[src/rtl/vga_timing_pipe.sv]
// VGA raster timing generator with a pixel-enable at clk/2.
// Sync and blank flags are delayed to line up with the compositor's color latency.
module vga_timing_pipe #(
    parameter int H_VISIBLE = 640,
    parameter int H_FP      = 16,
    parameter int H_SYNC    = 96,
    parameter int H_BP      = 48,
    parameter int V_VISIBLE = 480,
    parameter int V_FP      = 10,
    parameter int V_SYNC    = 2,
    parameter int V_BP      = 33,
    parameter int COLOR_LAT = 0
) (
    input  logic        clk,
    input  logic        rst_l,
    input  logic [23:0] color_in,
    output logic [9:0]  VGA_row,
    output logic [9:0]  VGA_col,
    output logic [7:0]  VGA_R,
    output logic [7:0]  VGA_G,
    output logic [7:0]  VGA_B,
    output logic        VGA_HS,
    output logic        VGA_VS,
    output logic        VGA_BLANK_N,
    output logic        VGA_SYNC_N,
    output logic        VGA_CLK,
    output logic        frame_tick
);
    localparam int H_TOTAL = H_VISIBLE + H_FP + H_SYNC + H_BP;
    localparam int V_TOTAL = V_VISIBLE + V_FP + V_SYNC + V_BP;

    localparam logic [9:0] H_LAST   = 10'(H_TOTAL - 1);
    localparam logic [9:0] V_LAST   = 10'(V_TOTAL - 1);
    localparam logic [9:0] H_VIS    = 10'(H_VISIBLE);
    localparam logic [9:0] V_VIS    = 10'(V_VISIBLE);
    localparam logic [9:0] HS_START = 10'(H_VISIBLE + H_FP);
    localparam logic [9:0] HS_END   = 10'(H_VISIBLE + H_FP + H_SYNC);
    localparam logic [9:0] VS_START = 10'(V_VISIBLE + V_FP);
    localparam logic [9:0] VS_END   = 10'(V_VISIBLE + V_FP + V_SYNC);

    // Flag bundle order: {active, hs, vs}; idle is blank with both syncs high.
    localparam logic [2:0] FLAGS_IDLE = 3'b011;

    logic       phase;
    logic       pix_en;
    logic [9:0] col;
    logic [9:0] row;
    logic [9:0] col_next;
    logic [9:0] row_next;
    logic [2:0] flags_raw;
    logic [2:0] flags_dly;

    assign pix_en = phase;

    always_comb begin
        col_next = col + 10'd1;
        row_next = row;
        if (col == H_LAST) begin
            col_next = '0;
            row_next = (row == V_LAST) ? '0 : row + 10'd1;
        end
    end

    always_ff @(posedge clk or negedge rst_l) begin
        if (!rst_l) begin
            phase      <= 1'b0;
            VGA_CLK    <= 1'b0;
            col        <= '0;
            row        <= '0;
            frame_tick <= 1'b0;
        end else begin
            phase      <= ~phase;
            VGA_CLK    <= pix_en;
            frame_tick <= pix_en && (row_next == V_VIS) && (col_next == '0);
            if (pix_en) begin
                col <= col_next;
                row <= row_next;
            end
        end
    end

    assign flags_raw[2] = (col < H_VIS) && (row < V_VIS);
    assign flags_raw[1] = !((col >= HS_START) && (col < HS_END));
    assign flags_raw[0] = !((row >= VS_START) && (row < VS_END));

    generate
        if (COLOR_LAT == 0) begin : g_nodelay
            assign flags_dly = flags_raw;
        end else begin : g_delay
            logic [2:0] stage [COLOR_LAT];

            always_ff @(posedge clk or negedge rst_l) begin
                if (!rst_l) begin
                    for (int i = 0; i < COLOR_LAT; i++) stage[i] <= FLAGS_IDLE;
                end else if (pix_en) begin
                    stage[0] <= flags_raw;
                    for (int i = 1; i < COLOR_LAT; i++) stage[i] <= stage[i-1];
                end
            end

            assign flags_dly = stage[COLOR_LAT-1];
        end
    endgenerate

    // color_in already carries COLOR_LAT periods of delay, so it pairs with flags_dly.
    always_ff @(posedge clk or negedge rst_l) begin
        if (!rst_l) begin
            VGA_HS      <= 1'b1;
            VGA_VS      <= 1'b1;
            VGA_BLANK_N <= 1'b0;
            VGA_R       <= '0;
            VGA_G       <= '0;
            VGA_B       <= '0;
        end else if (pix_en) begin
            VGA_BLANK_N           <= flags_dly[2];
            VGA_HS                <= flags_dly[1];
            VGA_VS                <= flags_dly[0];
            {VGA_R, VGA_G, VGA_B} <= flags_dly[2] ? color_in : 24'h0;
        end
    end

    assign VGA_row    = row;
    assign VGA_col    = col;
    assign VGA_SYNC_N = 1'b0;

endmodule

[config.mk]
export PLATFORM = ihp-sg13g2
export DESIGN_NAME = vga_timing_pipe
export DESIGN_NICKNAME = d
export VERILOG_FILES = /design/src/rtl/vga_timing_pipe.sv
export SDC_FILE = /design/constraint.sdc
export NUM_CORES = 1
export LEC_CHECK = 0
export BUFFER_PORTS_ARGS = -buffer_cell sg13g2_buf_2
export CAP_MARGIN = 20
export CORE_ASPECT_RATIO = 0.8
export CORE_UTILIZATION = 40
export DETAILED_ROUTE_END_ITERATION = 7
export MAX_ROUTING_LAYER = Metal4
export PLACE_DENSITY = 0.65
export SETUP_SLACK_MARGIN = 0.02
export SLEW_MARGIN = 10
export SYNTH_ARGS = -nofsm -noshare
export SYNTH_HDL_FRONTEND = slang
export SYNTH_SLANG_ARGS = --single-unit
[constraint.sdc]
create_clock -name clk -period 2.5 [get_ports clk]
set_clock_uncertainty 0.15 [all_clocks]
set_input_delay 0.125 -clock clk [delete_from_list [all_inputs] [get_ports clk]]
set_output_delay 0.125 -clock clk [all_outputs]
set_load 0.05 [all_outputs]
# Word-level counts from Yosys, hierarchy flattened
# Cells that the tools add are included.
[op_classes]
muxes = 4
n_reduce_logical = 8
n_bitwise = 1
eq_ne = 3
order_cmp = 6
addsub = 2
[ops]
columns = ["op", "n"]
rows = [
  ["$mux W10", 3],
  ["$mux W24", 1],
  ["$add A10 B1 Y10 const B", 2],
  ["$eq A10 B10 Y1 const B", 2],
  ["$lt A10 B10 Y1 const B", 2],
  ["$lt A10 B9 Y1 const B", 2],
  ["$eq A10 B9 Y1 const B", 1],
  ["$ge A10 B10 Y1 const B", 1],
  ["$ge A10 B9 Y1 const B", 1],
  ["$logic_not A10 Y1", 1],
  ["$logic_and A1 B1 Y1", 5],
  ["$logic_not A1 Y1", 2],
  ["$not A1 Y1", 1],
]
[totals]
output_inout_bits = 50
word_cells = 35
regBits = 50
inputBits = 26

# Longest topological paths before layout
[depth]
word_depth = 6
mapped_depth = 6

# Worst setup path after synthesis
# Ideal clock, no wire load.
[synth_path]
path_type = "reg-to-reg"
start = "register col[0], in the netlist VGA_col[0]"
end = "register row[8], in the netlist VGA_row[8]"
path_stages_with_launch = 7
setup_slack_ps = 966
arrival_ps = 1253
setup_time_ps = 131
period_less_slack_ps = 1534
required_time_ps = 2219
path_cell_list = "dfrbpq_1 > and4_2 > nand3_1 > buf_4 > nor4_2 > nand4_1 > xnor2_1"
[synth_between]
elab_chain_cells = 2
[synth_lines]
columns = ["item", "line", "rtl"]
rows = [
  ["start, declared", "46", "logic [9:0] col;"],
  ["start signal, assigned", "76", "col <= col_next;"],
  ["$eq A10 B10 Y1", "58", "if (col == H_LAST) begin"],
  ["$mux W10", "58", ""],
  ["end signal, assigned", "77", "row <= row_next;"],
  ["end, declared", "47", "logic [9:0] row;"],
]
# Every way passes these cells.
# A chain may end at the register's enable or synchronous reset.

# Final worst setup path
[layout_path]
start = "register col[0], in the netlist VGA_col[0]"
end = "register frame_tick"
[layout_between]
elab_chain_cells = 5
elab_cells_between_ends = 8
classes_between = "1 x add/sub; 2 x eq/ne; 2 x mux; 3 x reduce/logical"
[layout_lines]
columns = ["item", "line", "rtl"]
rows = [
  ["branches (longest 4 deep; another with $add A10 B1 Y10)", "n/a", ""],
  ["$logic_and A1 B1 Y1 (*)", "74", "frame_tick <= pix_en && (row_next == V_VIS) && (col_next == '0);"],
  ["end signal, assigned", "74", ""],
  ["end, declared", "27", "output logic frame_tick"],
]
# Every way passes the cells marked *.

==> metrics.txt <==
first-pass GRT wire length approximately 14000 µm; Critical R2R Capture frame_tick$_DFF_PN0_; Initial Utilization 41.8%; critical path required time 2440 ps; Area Growth Syn to Fin 31.8%; top cell type's share of synthesized area between 50% and 60%; area share of and/or/nand/nor cells after synthesis around 16%; hold path depth 1; # H-tree levels 3; crit path DAT approximately 1500 ps; hold path start VGA_col[3]$_DFFE_PN0P_; Worst-Margin Slew roughly 280 ps; VDD IR max 0.00297 V; final WL ~8700 µm; clk slew on worst S/H paths roughly 50 ps; CTS Buffer Depth 2; register area 2450 µm²; largest family of logic cells by synthesized area simple AND/OR/NAND/NOR gates; GP Congestion a little over 0.6; Lkg Pwr 304 nW; fin nets 368; CTS Buf Count 9; Detail Placement HPWL approximately 6500 µm; input/output buffers 74; max_slew headroom approximately 90%; Post-Syn Area 4090 µm²; Tmin final 1570 ps; worst skew pair latency 230 ps; final hold violations 0; largest net degree at the start of global routing 9; mux contribution to synthesized area less than 1%; worst-path fanout max 6; Core Area 9770 µm²; pwr/cell area ~280 nW/µm²; I/O pin count 76; Remaining Overflow, GRT 0; CTS Root Cell buf_4; die extent in y 125 µm; TritonCTS clock tree built; Yosys cell types 27; R2R Setup Slk between 900 and 1000 ps; top cells by count, synth dfrbpq_1, inv_1, a22oi_1; status finished clean; flops & latches, synth 50; critical path class flop to flop; RSZ-0062 raised after global routing false; DP Area approximately 4800 µm²; GRT Util Overall a little under a tenth; area occupied by multi-input gates around 1400 µm²; # setup viols final 0; Worst Hold Class flop to flop; Compound-Gate Fraction of Synth Area approximately an eighth; final instance area about 5400 µm²; Yosys top cell by area dfrbpq_1; initial antenna violation count 0; drt initial violations about 110; critical path capture point type flop; diode count 0; Wirelength per Cell approximately 25 µm; max-slew violations 0; drt via density 5.81; worst reg2reg path depth 6; Area contributors post-synth dfrbpq_1, a22oi_1, inv_1, xnor2_1, nor4_1; DRT antenna net count 0; Syn Nets 249; DRT Pass-1 Iters 4; CTS Hold Buffers Added 25; ys flop type dfrbpq_1; Avg Synthesized Cell Area ~18 µm²; R2R Path Start VGA_col[0]$_DFFE_PN0P_; reported max-cap violation count 0; drc violations 0; crit start category flop; share of cells above drive strength 1 about a quarter; final worst-path cycle share 62.7%; Max Freq around 640 MHz; setup TNS 0 ps; n_taps 0; DIE AREA roughly 19000 µm²; register area share after synthesis approximately three fifths; Fillers 556; setup bufs post-CTS 0; count leader, synth dfrbpq_1; max-fanout violation count 0; post-CTS sizing 0; Rows 23; vias in the first global route about 2200; Worst Hold End VGA_col[3]$_DFFE_PN0P_; xor/xnor cell area share of the yosys netlist 4.62%; Yosys warnings 1; die width between 100 and 150 µm; Vias 2010; clk sinks 50; Cells after Synth 223
-- registers in the layout (all words and copies together) (netlist names), 8 cells and up --
register,count
VGA_B,8
VGA_G,8
VGA_R,8
VGA_col,10
VGA_row,10
-- cell usage in the layout (no fill, tap or decap), drive strengths merged --
cell,count
tielo,1
mux2,1
nand4,7
nor3,7
and4,5
a22oi,25
xnor2,10
dfrbpq,50
nand3,10
xor2,3
nand2,9
and2,5
or2,5
inv,39
dlygate4sd3,25
a21oi,8
buf,103
nor4,10
nor2b,4
o21ai,8
a21o,6
nor2,5
-- critical path: stages, from the launching register on --
cell,delay (ps)
dfrbpq_1,250
and4_2,220
nand4_1,230
buf_1,170
nor4_1,180
nor4_1,90
nor4_1,140
-- kinds of logic after synthesis --
group	Yosys count
xor gates and xnor gates	13
other	1
AOI/OAI and AO/OA	47
buffers and inverters	44
DFF	50
muxes	1
and+or+nand+nor	67
-- cell type report --
type	count	area share, %
Clock buffer	9	2.43
Inverter	33	3.34
Clock inverter	6	0.606
Multi-Input combinational cell	128	25.3
Tie cell	1	0.135
Timing Repair Buffer	119	22.7
Sequential cell	50	45.5
-- per-stage QoR --
step                power [W]  setup WS (ps)  hold WS (ps)  utilization [%]  instances
finish                0.00150            934           158             55.1        346
global route          0.00155            800           178             55.1        346
CTS                   0.00152            931           163             55.1        346
detailed placement    0.00118            952           149             49.3        306
global placement      0.00118            989           143             49.3        306
floorplan             0.00114            966          72.0                -        223
-- routing by layer --
layer | vias to the layer above | wire [µm] | global-route usage, %
Metal5 | - | 0 | -
Metal4 | 0 | 147 | 0
Metal3 | 31 | 3740 | 10.2
Metal2 | 922 | 4830 | 16.8
Metal1 | 1057 | - | -
-- worst max path at each step --
| stage | startpoint | end | slack [ps] |
|---|---|---|---|
| finish | VGA_col[0]$_DFFE_PN0P_ | frame_tick$_DFF_PN0_ | 930 |
| global route | VGA_col[0]$_DFFE_PN0P_ | VGA_row[8]$_DFFE_PN0P_ | 800 |
| CTS | VGA_col[4]$_DFFE_PN0P_ | frame_tick$_DFF_PN0_ | 930 |
| detailed placement | VGA_col[4]$_DFFE_PN0P_ | VGA_row[8]$_DFFE_PN0P_ | 950 |
| global placement | VGA_col[4]$_DFFE_PN0P_ | VGA_row[8]$_DFFE_PN0P_ | 990 |
| floorplan | VGA_col[0]$_DFFE_PN0P_ | VGA_row[8]$_DFFE_PN0P_ | 970 |
-- power by group --
| part | switching, W | internal, W |
|---|---|---|
| logic | 0.0000609 | 0.0000469 |
| clock network | 0.000173 | 0.000140 |
| registers | 0.00000614 | 0.00107 |
| total | 0.000240 | 0.00126 |
(Power assumes the default switching activity.)
